This design was run with modified .lib files in place of the original ASAP7 PDK's. Gate delays, capacitances and power were changed (see the excerpt below), so these are not the results of the original ASAP7. The PDK's .lef, .gds and wire RC files are unchanged.

<file path="src/rtl/im_loader.sv">
// -----------------------------------------------------------------------------
// im_loader
//   Writer side of the instruction memory. Takes a byte stream over a
//   valid/ready handshake and packs it into big-endian 32-bit words. The first
//   word is a header holding the image length N; the next N words are written
//   one after another into instruction memory, starting at BASE_ADDR. The CPU
//   is held in reset (cpu_hold) until the whole image is in memory.
//
// Ports
//   clk           system clock, all state on posedge
//   reset         synchronous, active-high
//   in_valid      in_data carries a byte this cycle
//   in_data       stream byte, MSB of each word first
//   in_ready      loader accepts a byte (transfer = in_valid & in_ready)
//   im_we         one-cycle instruction memory write strobe
//   im_addr       word-aligned byte address of the write
//   im_wdata      instruction word being written
//   cpu_hold      keep CPU/PC in reset while high
//   done          image fully written, sticky until reset
//   err           header count was 0 or larger than DEPTH, sticky until reset
//   words_loaded  number of words written so far
// -----------------------------------------------------------------------------
module im_loader #(
  parameter logic [31:0] BASE_ADDR = 32'h0000_3000,
  parameter int          DEPTH     = 1024,
  parameter int          CNT_W     = 11
) (
  input  logic             clk,
  input  logic             reset,
  input  logic             in_valid,
  input  logic [7:0]       in_data,
  output logic             in_ready,
  output logic             im_we,
  output logic [31:0]      im_addr,
  output logic [31:0]      im_wdata,
  output logic             cpu_hold,
  output logic             done,
  output logic             err,
  output logic [CNT_W-1:0] words_loaded
);

  typedef enum logic [1:0] {
    S_HDR,
    S_DATA,
    S_DONE,
    S_ERR
  } state_t;

  state_t           state;
  logic [1:0]       byte_cnt;
  logic [23:0]      partial;   // first three bytes of the word in flight
  logic [CNT_W-1:0] n_words;   // image length from the header

  logic        xfer;
  logic        last_byte;
  logic [31:0] word_full;      // word as it stands once the current byte lands

  assign xfer      = in_valid & in_ready;
  assign last_byte = xfer && (byte_cnt == 2'd3);
  assign word_full = {partial, in_data};

  // in_ready, im_we, cpu_hold, done and err are all registers so nothing
  // downstream sees a combinational path from in_valid.
  always_ff @(posedge clk) begin
    if (reset) begin
      state        <= S_HDR;
      byte_cnt     <= 2'd0;
      partial      <= 24'd0;
      n_words      <= '0;
      in_ready     <= 1'b1;
      im_we        <= 1'b0;
      im_addr      <= BASE_ADDR;
      im_wdata     <= 32'd0;
      cpu_hold     <= 1'b1;
      done         <= 1'b0;
      err          <= 1'b0;
      words_loaded <= '0;
    end else begin
      im_we <= 1'b0;

      // Byte assembly runs in every accepting state; the shifted-out top byte
      // is simply dropped, so no clear is needed between words.
      if (xfer) begin
        byte_cnt <= byte_cnt + 2'd1;
        partial  <= {partial[15:0], in_data};
      end

      case (state)
        S_HDR: begin
          if (last_byte) begin
            if (word_full == 32'd0 || word_full > 32'(DEPTH)) begin
              state    <= S_ERR;
              err      <= 1'b1;
              in_ready <= 1'b0;
            end else begin
              n_words <= word_full[CNT_W-1:0];
              state   <= S_DATA;
            end
          end
        end

        S_DATA: begin
          // words_loaded has already stepped with the strobe, so equality with
          // n_words while im_we is high marks the final word's pulse.
          if (im_we && words_loaded == n_words) begin
            state    <= S_DONE;
            done     <= 1'b1;
            cpu_hold <= 1'b0;
            in_ready <= 1'b0;
          end else if (last_byte) begin
            im_we        <= 1'b1;
            im_addr      <= BASE_ADDR + (32'(words_loaded) << 2);
            im_wdata     <= word_full;
            words_loaded <= words_loaded + 1'b1;
          end
        end

        // Terminal until reset; in_ready is low so nothing is consumed.
        S_DONE: ;
        S_ERR:  ;
        default: state <= S_ERR;
      endcase
    end
  end

endmodule

</file>
<file path="config.mk">
export PLATFORM = asap7
export DESIGN_NAME = im_loader
export DESIGN_NICKNAME = d
export VERILOG_FILES = /design/src/rtl/im_loader.sv
export SDC_FILE = /design/constraint.sdc
export NUM_CORES = 1
export LEC_CHECK = 0
export BC_NLDM_LIB_FILES = /design/modified/asap7sc7p5t_AO_RVT_FF_nldm_211120.lib /design/modified/asap7sc7p5t_INVBUF_RVT_FF_nldm_220122.lib /design/modified/asap7sc7p5t_OA_RVT_FF_nldm_211120.lib /design/modified/asap7sc7p5t_SIMPLE_RVT_FF_nldm_211120.lib /design/modified/asap7sc7p5t_SEQ_RVT_FF_nldm_220123.lib
export CAP_MARGIN = 20
export CORE_ASPECT_RATIO = 0.8
export CORE_UTILIZATION = 60
export CORNER = BC
export CTS_CLUSTER_SIZE = 40
export DETAILED_ROUTE_END_ITERATION = 12
export DONT_BUFFER_PORTS = 1
export PLACE_DENSITY = 0.84
export SLEW_MARGIN = 20
export SYNTH_ARGS = -nofsm -noshare
export SYNTH_HDL_FRONTEND = slang
export SYNTH_SLANG_ARGS = --single-unit
</file>
<file path="constraint.sdc">
# times in ps, capacitances in fF
create_clock -name clk -period 335 [get_ports clk]
set_clock_uncertainty 15 [all_clocks]
set_input_delay 16.75 -clock clk [delete_from_list [all_inputs] [get_ports clk]]
set_output_delay 16.75 -clock clk [all_outputs]
set_load 0.5 [all_outputs]
</file>
<file path="asap7_excerpts/config.mk">
# Excerpt of asap7/config.mk
# The design's config.mk overrides what is set with ?=.
export DONT_USE_CELLS          = *x1p*_ASAP7* *xp*_ASAP7*
export DONT_USE_CELLS          += SDF* ICG*
export IO_PLACER_H             ?= M4
export IO_PLACER_V             ?= M5
export MIN_ROUTING_LAYER       ?= M2
export MIN_CLK_ROUTING_LAYER   ?= M4
export MAX_ROUTING_LAYER       ?= M7
</file>
<file path="asap7_excerpts/tech.lef">
# Excerpt of asap7/lef/asap7_tech_1x_201209.lef
LAYER M1
  TYPE ROUTING ;
  DIRECTION VERTICAL ;
  PITCH 0.036 ;
  WIDTH 0.018 ;
END M1
LAYER M2
  TYPE ROUTING ;
  DIRECTION HORIZONTAL ;
  WIDTH 0.018 ;
  PITCH 0.045 0.036 ;
END M2
LAYER M3
  TYPE ROUTING ;
  DIRECTION VERTICAL ;
  PITCH 0.036 ;
  WIDTH 0.018 ;
END M3
LAYER M4
  TYPE ROUTING ;
  DIRECTION HORIZONTAL ;
  PITCH 0.048 ;
  WIDTH 0.024 ;
END M4
LAYER M5
  TYPE ROUTING ;
  DIRECTION VERTICAL ;
  PITCH 0.048 ;
  WIDTH 0.024 ;
END M5
LAYER M6
  TYPE ROUTING ;
  DIRECTION HORIZONTAL ;
  PITCH 0.064 ;
  WIDTH 0.032 ;
END M6
LAYER M7
  TYPE ROUTING ;
  DIRECTION VERTICAL ;
  PITCH 0.064 ;
  WIDTH 0.032 ;
  TYPE ROUTING ;
  DIRECTION VERTICAL ;
END M7
# Excerpt of asap7/lef/asap7sc7p5t_28_R_1x_220121a.lef
SITE asap7sc7p5t
  CLASS CORE ;
  SIZE 0.054 BY 0.270 ;
END asap7sc7p5t
</file>
<file path="asap7_excerpts/setRC.tcl">
# Excerpt of asap7/setRC.tcl
# Resistance in kohm and capacitance in fF, per um of wire. Final timing uses extracted values instead.
set_layer_rc -layer M2 -resistance 4.62311E-02 -capacitance 1.84542E-01
set_layer_rc -layer M3 -resistance 3.63251E-02 -capacitance 1.53955E-01
set_layer_rc -layer M4 -resistance 2.03083E-02 -capacitance 1.89434E-01
set_layer_rc -layer M5 -resistance 1.93005E-02 -capacitance 1.71593E-01
set_layer_rc -layer M6 -resistance 1.18619E-02 -capacitance 1.76146E-01
set_layer_rc -layer M7 -resistance 1.25311E-02 -capacitance 1.47030E-01
set_wire_rc -signal -resistance 3.23151E-02 -capacitance 1.73323E-01
set_wire_rc -clock -resistance 5.13971E-02 -capacitance 1.44549E-01
</file>
<file path="asap7_excerpts/modified/cells.lib">
/* Modified .lib (not the original ASAP7 values) */
/* Excerpt of the modified library that the flow read. It holds, for a selection of cell families,
   the type with the most instances after synthesis of run 1. Some cells of the worst setup path
   after layout of run 1 are included. Delay tables are given for some arcs of that path, cut to the
   rows and columns near its slews and loads. Of an arc's conditions, only those that set its delay
   on the path are kept. Further tables are examples, with their first few index points only. Units
   and nominal conditions, the same in each file, are given once. Other cells, attributes and tables
   are omitted. */
/* /design/modified/asap7sc7p5t_AO_RVT_FF_nldm_211120.lib (modified) */
library (asap7sc7p5t_AO_RVT_FF_nldm_211120) {
  delay_model : table_lookup;
  capacitive_load_unit (1,ff);
  leakage_power_unit : "1pW";
  time_unit : "1ps";
  voltage_unit : "1V";
  nom_voltage : 0.77;
  lu_table_template (delay_template_7x7_x1) {
    variable_1 : input_net_transition;
    variable_2 : total_output_net_capacitance;
  }
  cell (AO21x1_ASAP7_75t_R) {
    area : 0.08748;
    leakage_power () {
      value : 96.7778;
    }
    pin (Y) {
      direction : output;
      function : "(A1 * A2) + (B)";
    }
    pin (A1) {
      direction : input;
      capacitance : 0.465006;
    }
    pin (A2) {
      direction : input;
      capacitance : 0.47563;
    }
    pin (B) {
      direction : input;
      capacitance : 0.475847;
    }
  }
  cell (AO31x2_ASAP7_75t_R) {
    area : 0.23328;
    pin (Y) {
      direction : output;
      function : "(A1 * A2 * A3) + (B)";
      timing () {
        related_pin : "A2";
        timing_sense : positive_unate;
        timing_type : combinational;
        cell_rise (delay_template_7x7_x1) {
          index_1 ("10, 20");
          index_2 ("11.52, 23.04, 46.08");
          values ( \
            "31.3426, 46.549, 76.7117", \
            "33.2692, 48.4732, 78.6254" \
          );
        }
      }
    }
    pin (A1) {
      direction : input;
      capacitance : 0.927458;
    }
    pin (A2) {
      direction : input;
      capacitance : 0.868252;
    }
    pin (A3) {
      direction : input;
      capacitance : 0.8607;
    }
    pin (B) {
      direction : input;
      capacitance : 0.746978;
    }
  }
}
/* /design/modified/asap7sc7p5t_INVBUF_RVT_FF_nldm_220122.lib (modified) */
library (asap7sc7p5t_INVBUF_RVT_FF_nldm_211120) {
  lu_table_template (delay_template_7x7_x1) {
    variable_1 : input_net_transition;
    variable_2 : total_output_net_capacitance;
  }
  power_lut_template (power_template_7x7_x1) {
    variable_1 : input_transition_time;
    variable_2 : total_output_net_capacitance;
  }
  cell (BUFx2_ASAP7_75t_R) {
    area : 0.0729;
    leakage_power () {
      value : 161.78;
    }
    pin (Y) {
      direction : output;
      function : "A";
      internal_power () {
        related_pin : "A";
        rise_power (power_template_7x7_x1) {
          index_1 ("5, 10");
          index_2 ("1.44, 2.88, 5.76");
          values ( \
            "0.252344, 0.26386, 0.276082", \
            "0.244791, 0.254818, 0.266454" \
          );
        }
      }
    }
    pin (A) {
      direction : input;
      capacitance : 0.640517;
    }
  }
  cell (BUFx3_ASAP7_75t_R) {
    area : 0.08748;
    pin (Y) {
      direction : output;
      function : "A";
      timing () {
        related_pin : "A";
        timing_sense : positive_unate;
        timing_type : combinational;
        cell_rise (delay_template_7x7_x1) {
          index_1 ("40, 80, 160, 320");
          index_2 ("11.52, 23.04");
          values ( \
            "37.6536, 50.7631", \
            "43.8345, 57.0227", \
            "51.7385, 64.8376", \
            "61.4616, 74.7076" \
          );
        }
      }
    }
    pin (A) {
      direction : input;
      capacitance : 0.769799;
    }
  }
  cell (INVx1_ASAP7_75t_R) {
    area : 0.04374;
    leakage_power () {
      value : 39.1394;
    }
    pin (Y) {
      direction : output;
      function : "!A";
      timing () {
        related_pin : "A";
        timing_sense : negative_unate;
        timing_type : combinational;
        cell_rise (delay_template_7x7_x1) {
          index_1 ("10, 20");
          index_2 ("0.72, 1.44");
          values ( \
            "9.52282, 12.6323", \
            "12.5083, 16.6386" \
          );
        }
      }
    }
    pin (A) {
      direction : input;
      capacitance : 0.60167;
    }
  }
}
/* /design/modified/asap7sc7p5t_OA_RVT_FF_nldm_211120.lib (modified) */
library (asap7sc7p5t_OA_RVT_FF_nldm_211120) {
  lu_table_template (delay_template_7x7_x1) {
    variable_1 : input_net_transition;
    variable_2 : total_output_net_capacitance;
  }
  power_lut_template (power_template_7x7_x1) {
    variable_1 : input_transition_time;
    variable_2 : total_output_net_capacitance;
  }
  cell (OA211x2_ASAP7_75t_R) {
    area : 0.11664;
    leakage_power () {
      value : 162.608;
    }
    pin (Y) {
      direction : output;
      function : "(A1 * B * C) + (A2 * B * C)";
      timing () {
        related_pin : "B";
        timing_sense : positive_unate;
        timing_type : combinational;
        when : "(A1 * A2 * C)";
        cell_fall (delay_template_7x7_x1) {
          index_1 ("5, 10");
          index_2 ("1.44, 2.88");
          values ( \
            "23.2695, 25.8893", \
            "24.7106, 27.3274" \
          );
        }
      }
      internal_power () {
        related_pin : "C";
        when : "(!A1 * A2 * B)";
        rise_power (power_template_7x7_x1) {
          index_1 ("5, 10, 20");
          index_2 ("1.44, 2.88, 5.76");
          values ( \
            "0.304757, 0.312724, 0.324987", \
            "0.301931, 0.309629, 0.321997", \
            "0.298423, 0.304926, 0.308719" \
          );
        }
      }
    }
    pin (A1) {
      direction : input;
      capacitance : 0.416698;
    }
    pin (A2) {
      direction : input;
      capacitance : 0.439223;
    }
    pin (B) {
      direction : input;
      capacitance : 0.336503;
    }
    pin (C) {
      direction : input;
      capacitance : 0.344391;
    }
  }
}
/* /design/modified/asap7sc7p5t_SIMPLE_RVT_FF_nldm_211120.lib (modified) */
library (asap7sc7p5t_SIMPLE_RVT_FF_nldm_250407) {
  lu_table_template (delay_template_7x7) {
    variable_1 : input_net_transition;
    variable_2 : total_output_net_capacitance;
  }
  cell (AND3x1_ASAP7_75t_R) {
    area : 0.08748;
    cell_leakage_power : 100.592;
    leakage_power () {
      value : 100.592;
    }
    pin (Y) {
      direction : output;
      function : "(A * B * C)";
      timing () {
        related_pin : "A";
        timing_sense : positive_unate;
        timing_type : combinational;
        cell_rise (delay_template_7x7) {
          index_1 ("5, 10, 20");
          index_2 ("0.72, 1.44");
          values ( \
            "20.524, 23.8597", \
            "22.1603, 25.4774", \
            "25.4036, 28.7382" \
          );
        }
      }
    }
    pin (A) {
      direction : input;
      capacitance : 0.659855;
    }
    pin (B) {
      direction : input;
      capacitance : 0.618571;
    }
    pin (C) {
      direction : input;
      capacitance : 0.651871;
    }
  }
  cell (NAND2x1_ASAP7_75t_R) {
    area : 0.08748;
    cell_leakage_power : 119.027;
    leakage_power () {
      value : 119.027;
    }
    pin (Y) {
      direction : output;
      function : "(!A) + (!B)";
      timing () {
        related_pin : "B";
        timing_sense : negative_unate;
        timing_type : combinational;
        cell_fall (delay_template_7x7) {
          index_1 ("10, 20, 40, 80");
          index_2 ("0.72, 1.44");
          values ( \
            "5.4067, 7.00076", \
            "6.54803, 8.66404", \
            "7.84205, 10.6818", \
            "9.12839, 12.797" \
          );
        }
      }
    }
    pin (A) {
      direction : input;
      capacitance : 1.1653;
    }
    pin (B) {
      direction : input;
      capacitance : 1.16699;
    }
  }
  cell (NOR2x1_ASAP7_75t_R) {
    area : 0.08748;
    cell_leakage_power : 50.9189;
    leakage_power () {
      value : 50.9189;
    }
    pin (Y) {
      direction : output;
      function : "(!A * !B)";
      timing () {
        related_pin : "A";
        timing_sense : negative_unate;
        timing_type : combinational;
        cell_rise (delay_template_7x7) {
          index_1 ("5, 10, 20");
          index_2 ("0.72, 1.44");
          values ( \
            "5.90341, 7.54702", \
            "6.96379, 8.65986", \
            "8.3299, 10.3521" \
          );
        }
      }
    }
    pin (A) {
      direction : input;
      capacitance : 0.947813;
    }
    pin (B) {
      direction : input;
      capacitance : 0.960645;
    }
  }
  cell (OR3x1_ASAP7_75t_R) {
    area : 0.08748;
    cell_leakage_power : 93.1926;
    leakage_power () {
      value : 93.1926;
    }
    pin (Y) {
      direction : output;
      function : "(A) + (B) + (C)";
    }
    pin (A) {
      direction : input;
      capacitance : 0.634084;
    }
    pin (B) {
      direction : input;
      capacitance : 0.594791;
    }
    pin (C) {
      direction : input;
      capacitance : 0.62688;
    }
  }
  cell (OR4x1_ASAP7_75t_R) {
    area : 0.10206;
    pin (Y) {
      direction : output;
      function : "(A) + (B) + (C) + (D)";
      timing () {
        related_pin : "C";
        timing_sense : positive_unate;
        timing_type : combinational;
        cell_fall (delay_template_7x7) {
          index_1 ("5, 10");
          index_2 ("0.72, 1.44, 2.88");
          values ( \
            "26.5117, 29.567, 34.5537", \
            "27.4587, 30.4999, 35.4922" \
          );
        }
      }
    }
    pin (A) {
      direction : input;
      capacitance : 0.637222;
    }
    pin (B) {
      direction : input;
      capacitance : 0.595236;
    }
    pin (C) {
      direction : input;
      capacitance : 0.593964;
    }
    pin (D) {
      direction : input;
      capacitance : 0.61153;
    }
  }
  cell (TIELOx1_ASAP7_75t_R) {
    area : 0.04374;
    cell_leakage_power : 1.74409;
    leakage_power () {
      value : 1.74409;
    }
    pin (L) {
      direction : output;
      function : "0";
    }
  }
  cell (XOR2x2_ASAP7_75t_R) {
    area : 0.16038;
    cell_leakage_power : 184.532;
    leakage_power () {
      value : 184.532;
    }
    pin (Y) {
      direction : output;
      function : "(A * !B) + (!A * B)";
      timing () {
        related_pin : "B";
        timing_sense : non_unate;
        timing_type : combinational;
        cell_fall (delay_template_7x7) {
          index_1 ("40, 80, 160");
          index_2 ("1.44, 2.88");
          values ( \
            "27.7879, 30.5775", \
            "34.0071, 36.9382", \
            "43.3162, 46.4788" \
          );
        }
      }
    }
    pin (A) {
      direction : input;
      capacitance : 1.0257;
    }
    pin (B) {
      direction : input;
      capacitance : 1.11419;
    }
  }
}
/* /design/modified/asap7sc7p5t_SEQ_RVT_FF_nldm_220123.lib (modified) */
library (asap7sc7p5t_SEQ_RVT_FF_nldm_220123) {
  lu_table_template (delay_template_7x7) {
    variable_1 : input_net_transition;
    variable_2 : total_output_net_capacitance;
  }
  power_lut_template (passive_power_template_7x1) {
    variable_1 : input_transition_time;
  }
  cell (DFFHQNx1_ASAP7_75t_R) {
    area : 0.2916;
    leakage_power () {
      value : 192.893;
    }
    pin (QN) {
      direction : output;
      function : "IQN";
      timing () {
        related_pin : "CLK";
        timing_sense : non_unate;
        timing_type : rising_edge;
        cell_rise (delay_template_7x7) {
          index_1 ("20, 40");
          index_2 ("2.88, 5.76, 11.52");
          values ( \
            "44.3372, 52.9994, 68.1585", \
            "47.8617, 56.5228, 71.6818" \
          );
        }
      }
    }
    pin (CLK) {
      direction : input;
      capacitance : 0.54811;
      internal_power () {
        when : "(!D * !QN)";
        fall_power (passive_power_template_7x1) {
          index_1 ("5, 10");
          values ( \
            "1.35039, 1.33949" \
          );
        }
      }
    }
    pin (D) {
      direction : input;
      capacitance : 0.652417;
    }
    ff (IQN,IQNN) {
      clocked_on : "CLK";
      next_state : "!D";
    }
  }
}
</file>
The following results are with the modified .lib, not the original.
Cells and area after synthesis of run 1, for the excerpt's cell types
cells by type
  library cell      number  total area (um^2)
  DFFHQNx1          99      28.868
  BUFx2             98      7.144
  OA211x2           79      9.215
  INVx1             79      3.455
  NAND2x1           66      5.774
  OR3x1             20      1.750
  BUFx3             17      1.487
  OR4x1             9       0.919
  AO21x1            9       0.787
  XOR2x2            7       1.123
  AND3x1            7       0.612
  NOR2x1            4       0.350
  AO31x2            2       0.467
  TIELOx1           1       0.044
  other types (23)  69      8.398
  total             566     70.392

Slew, load and delay along the final worst setup path of run 1
Extracted parasitics: loads include the wires, and delays are computed at the effective capacitance, not at the whole load.

start of the path
  path type = reg2reg
  clock arrival at the launching flip-flop = 68.0 ps

arc by arc
  library cell  pins     edges       input wire delay (ps)  slew at the input (ps)  fanout  output load (fF)  cell delay (ps)
  DFFHQNx1      CLK->QN  rise->rise  0.0                    31.6                    6       5.91              55.0
  XOR2x2        B->Y     rise->fall  1.3                    41.9                    2       1.48              28.1
  OR4x1         C->Y     fall->fall  0.1                    9.7                     1       0.77              27.6
  INVx1         A->Y     fall->rise  0.0                    10.6                    1       0.95              10.7
  AO31x2        A2->Y    rise->rise  0.1                    12.6                    33      26.64             48.3
  BUFx3         A->Y     rise->rise  8.7                    92.1                    12      12.63             46.0
  NAND2x1       B->Y     rise->fall  0.6                    38.6                    1       0.61              7.3
  OA211x2       B->Y     fall->fall  0.1                    9.8                     1       0.75              23.4

at the end point
  data arrival time = 325.4 ps
  required time = 382.8 ps
  setup slack = 57.4 ps

The following results are with the modified .lib, not the original.
==> qor.yml, run 1 <==
cpMaxStageDelayCell: "DFFHQNx1"
portBuffers: 0
avgSynthCellArea_um2: 0.124
period_share_pct: 82.9
wl_per_cell_um: 2.15
critPathMaxStageDelay_ps: 55
postCtsSetupBuffers: 0
ios: 91
final_hold_viol_count: 0
setup_viol: 0
fmax_mhz: 3600
place_congestion: 0.555
wl_m4_um: 178
worst_hold_slack_ps: 7.01
htreeDepth: 3
power_density_nw_per_um2: 17300
cts_tree: "done"
grt_overflow: 0
clk_latency_ps: 68
rsz0062_at_grt: "false"
nets: 529
drt_wl_total_um: 1270
viasPerCell: 7.35
setup_tns_ps: 0
wl_m3_um: 565
firstDrtPassIters: 4
ir_drop_mv: 4.04
clockBufferDepth: 2
fin_crit_ps: 278
worstPathRequired_ps: 383
first_global_vias: 4006
vias: 4354
grt_pass1_wl_um: 1950
drive_above_1_share_pct: 35.2
m2_length_um: 483
synth_warnings: 1
place_area_um2: 63.1
drv_slew: 0
start_util_pct: 61.9
path_clk_slew_ps: 32
hold_path.class: "in -> reg"
grtUsageTotal_pct: 9.34
syn_inst: 566
syn_to_final_growth_pct: -2.69
n_antenna_cell: 0
grt_max_degree: 90
yosysSeqAreaShare_pct: 41.0
p_leak_nw: 61.6
drtIter0Drc: 154
layout_commonest_cell: "DFFHQNx1"
critical_path_class: "reg -> reg"
die_area_um2: 165
syn-cell-area_um2: 70.4
fin_area_um2: 68.5
numCtsBuffers: 9
crit_chain: "XOR2x2, OR4x1, INVx1, AO31x2, BUFx3, NAND2x1, OA211x2"
crit_path_max_fanout: 33
rows: 35
tightest_slew_ps: 232
maxCapViolations: 0
startpoint_type: "flop"
ys_ff_latch: 99
drtAntennaViolNets: 0
dieWidth_um: 14.1
hpwl_um: 833
nFillCells: 575
drc_errors: 0
final_cell_mix: "99 x DFFHQNx1, 79 x OA211x2, 78 x INVx1, 66 x NAND2x1, 46 x BUFx2"
clkSinkCount: 99
ys_types: 37
final_util_pct: 60.2
die_y_um: 11.7
crit_arrival_ps: 325
coreArea_um2: 114
worstSetupEndpointType: "flop"
status: "finished, final reports clean"
cts_root_buffer: "BUFx4"
slew_headroom_pct: 27.3
-- area by class of cell --
| cell class | instances | area [µm²] | share of cell area, % |
|---|---|---|---|
| clock buffer | 10 | 1.09 | 1.60 |
| inverter | 84 | 3.78 | 5.51 |
| tap | 70 | 2.04 | 2.98 |
| timing repair buffer | 50 | 3.70 | 5.41 |
| clock inverter | 5 | 0.933 | 1.36 |
| multi-input combinational | 255 | 27.3 | 39.8 |
| sequential | 99 | 28.9 | 42.1 |
| tie | 19 | 0.831 | 1.21 |
-- Yosys cell counts --
master    number  share of area, %
AOI21x1        6              0.99
OR3x1         20               2.5
BUFx4f         1              0.17
INVx2          4              0.33
AO222x2        1              0.25
XNOR2x2        1              0.23
OAI21x1        4              0.66
BUFx2         98                10
AND4x1         6              0.87
AOI22x1        3              0.62
AND5x1         1              0.17
AND3x1         7              0.87
AO22x1         2              0.37
AO31x2         2              0.66
BUFx3         17               2.1
AO21x1         9               1.1
NAND3x2        1              0.41
TIELOx1        1             0.062
AND5x2         1              0.41
OR2x2         11               1.4
INVx1         79               4.9
OA21x2         4              0.58
INVx3          1              0.10
AOI211x1       1              0.25
DFFHQNx1      99                41
AND2x2         5              0.62
OA31x2         1              0.31
BUFx6f        10               2.1
NOR3x1         1              0.23
OR5x1          2              0.33
XOR2x2         7               1.6
OA211x2       79                13
OAI22x1        1              0.21
OR4x1          9               1.3
NOR2x1         4              0.50
BUFx12f        1              0.37
NAND2x1       66               8.2
-- state kept, by name, summed over array words and instances, names as in the netlist, 2 cells and up --
register / flops
im_wdata: 32
partial: 24
im_addr: 12
n_words: 11
words_loaded: 11
byte_cnt: 2
state: 2
-- power breakdown --
group          switching [mW]  internal, mW
clock                   0.165         0.108
sequential            0.00938         0.839
combinational          0.0264        0.0352
-- routing by layer --
layer / track usage [%] / vias up / part of all wire (%)
M1: - / 1648 / -
M2: 21.6 / 2303 / 38
M3: 17.4 / 346 / 44
M4: 4.33 / 57 / 14
M5: 2.52 / 0 / 3.4
M6: 0 / 0 / 0
M7: 0 / - / 0
-- final timing paths --
path                                     start                   endpoint  slack [ps]  cells after the start
setup / recovery  words_loaded[5]$_SDFFE_PP0P_  im_wdata[24]$_SDFFE_PP0P_          57                      7
hold / removal                      in_data[7]    n_words[7]$_SDFFE_PP0P_           7                      5
setup reg to reg  words_loaded[5]$_SDFFE_PP0P_  im_wdata[24]$_SDFFE_PP0P_          57                      7
hold reg to reg              done$_SDFFE_PP0P_          done$_SDFFE_PP0P_          21                      1
-- through the flow --
stage                     worst slack (ps)  total power, mW  std cells
after global placement                63.6            0.927        531
after CTS                             61.2             1.18        592
after floorplan                       72.4            0.939        584
after detailed placement              59.4            0.928        531
after global routing                  50.8             1.20        592
final                                 57.4             1.18        592
-- repair_timing --
| action | 4_1_cts | 5_1_grt |
|---|---|---|
| hold buffers | 46 | 0 |
| hold endpoints to repair | 52 | 0 |
| gates resized for setup | 0 | 0 |
-- kinds of logic (layout without fill, tap and decap cells) --
group / count (synthesis) / after routing / share of synthesized area (%)
buffers and inverters: 211 / 149 / 20.2
AND/OR/NAND/NOR: 134 / 134 / 17.8
AO/OA/AOI/OAI: 113 / 113 / 19.1
flip-flops: 99 / 99 / 41.0
XOR/XNOR: 8 / 8 / 1.82
other: 1 / 19 / 0.0621
-- worst max-delay path, delay by kind of cell (launching register included) --
family,cells,cell delay [ps]
AO/OA/AOI/OAI,2,72
XOR/XNOR,1,28
buffers and inverters,2,57
flip-flops,1,55
AND/OR/NAND/NOR,2,35
Power figures use the tool's default switching activity.
==> run 2: changes to the inputs <==
Settings changed: CORE_UTILIZATION 60 to 57.
Clock period 335 ps to 250 ps, I/O delays scaled along.
The following results are with the modified .lib, not the original.
==> run 2 against run 1 <==
Final area is 1.1% higher. Sequential power is 34% higher. Highest routed layer unchanged. Global-route usage is 0.30 points lower. Largest power group unchanged. Via count is 0.30% higher. Register-to-register slack worse by 51 ps. Combinational power is 40% higher. Flip-flop and latch count stayed put. Maximum frequency is 14% higher. Count of clock-buffer cells in the layout is 1 lower. Die area is 4.4% higher. Wire length is 0.31% lower.
==> qor.yml, run 2 (synthesis gave the netlist of run 1 again) <==
status: "finished, final reports clean"
start_util_pct: 58.6
drc_errors: 0
power.share.clock_pct: 20.3
postCtsSetupBuffers: 0
largest_reg_flops: 32
die_area_um2: 172
hold_path.class: "in -> reg"
drive_above_1_share_pct: 36.0
critical_path_class: "reg -> reg"
syn_to_final_growth_pct: -1.59
layout_commonest_cell: "DFFHQNx1"
fin_area_um2: 69.3
setup_viol: 0
wl_per_cell_um: 2.09
comb_power_share_pct: 5.6
power_mw: 1.53
sequentialPowerShare_pct: 74.1
grt_overflow: 0
final_util_pct: 57.6
fmax_mhz: 4100
vias: 4367
p_leak_nw: 65.2
rows: 36
wl_m3_um: 540
cts_root_buffer: "BUFx4"
worstPathRequired_ps: 290
fin_cells: 605
numPlacedInstances: 546
viasPerCell: 7.22
grt_max_degree: 68
p_int_mw: 1.29
pre_cts_slack_ps: 9.81
coreArea_um2: 120
dieWidth_um: 14.4
firstDrtPassIters: 4
ios: 91
largestRegisters: "im_wdata (32), partial (24), im_addr (12)"
drtIter0Drc: 143
crit_arrival_ps: 283
grt_pass1_wl_um: 1970
place_area_um2: 64.8
rsz0062_at_grt: "false"
crit_path_max_fanout: 22
power_density_nw_per_um2: 22100
path_clk_slew_ps: 27
first_global_vias: 3945
hpwl_um: 875
die_y_um: 11.9
drv_slew: 0
tightest_slew_ps: 114
htreeDepth: 3
clkSinkCount: 99
final_hold_viol_count: 0
n_antenna_cell: 0
numCtsBuffers: 9
cts_tree: "done"
clockBufferDepth: 2
clk_latency_ps: 65
fin_crit_ps: 244
nets: 540
grtUsageTotal_pct: 9.04
m2_length_um: 504
final_cell_mix: "99 x DFFHQNx1, 81 x INVx1, 79 x OA211x2, 66 x NAND2x1, 44 x BUFx2"
startpoint_type: "flop"
top_layer: "M5"
ir_drop_mv: 6.06
worst_hold_slack_ps: 5.23
wl_m4_um: 177
drt_wl_total_um: 1270
maxCapViolations: 0
drtAntennaViolNets: 0
setup_tns_ps: 0
worstSetupEndpointType: "flop"
regMostFlops: "im_wdata"
p_sw_mw: 0.248
portBuffers: 0
slew_headroom_pct: 64.3
period_share_pct: 97.5
place_congestion: 0.550
r2r_cells: 7
fin_ws_ps: 6.27
swShare_pct: 16.2
hold_depth: 5
## run 2: power groups by stage
stage / Combinational, mW / Sequential [mW] / Clock [mW]
2_1_floorplan: 0.0802 / 1.18 / 0
3_3_place_gp: 0.0633 / 1.18 / 0
3_5_place_dp: 0.0643 / 1.18 / 0
4_1_cts: 0.0854 / 1.14 / 0.315
5_1_grt: 0.0902 / 1.14 / 0.330
6_report: 0.0864 / 1.14 / 0.311
## run 2: per-layer routing
layer | vias up | GRT usage [%]
M2 | 2321 | 22.0
M7 | - | 0
M1 | 1670 | -
M5 | 0 | 2.36
M3 | 328 | 15.8
M6 | 0 | 0
M4 | 48 | 4.36
## run 2: final timing paths
kind | start | to | slack (ps)
worst max register to register | state[1]$_SDFFE_PP0P_ | words_loaded[6]$_SDFFE_PP0P_ | 6
worst min-delay path | in_data[6] | n_words[6]$_SDFFE_PP0P_ | 5
worst min register to register | done$_SDFFE_PP0P_ | done$_SDFFE_PP0P_ | 20
worst max-delay path | state[1]$_SDFFE_PP0P_ | words_loaded[6]$_SDFFE_PP0P_ | 6
## run 2: cell type report
class,instances,area [µm²]
flip-flops and latches,99,28.9
clock inverters,6,0.365
tie cells,19,0.831
repair buffers,61,5.16
inverters,84,3.78
fillers,647,50.9
well taps,72,2.10
multi-input cells,255,27.3
clock buffers,9,0.919
## run 2: repair_timing
action                    CTS  global route
hold endpoints to repair   62             0
hold buffers               44             0
resized for setup           0             0
## run 2: critical path: stages, from the launching register on
cell      delay [ps]
DFFHQNx1          42
INVx1             15
OR5x1             40
OR2x2             23
AO31x2            23
BUFx6f            28
OR4x1             32
AOI21x1            9
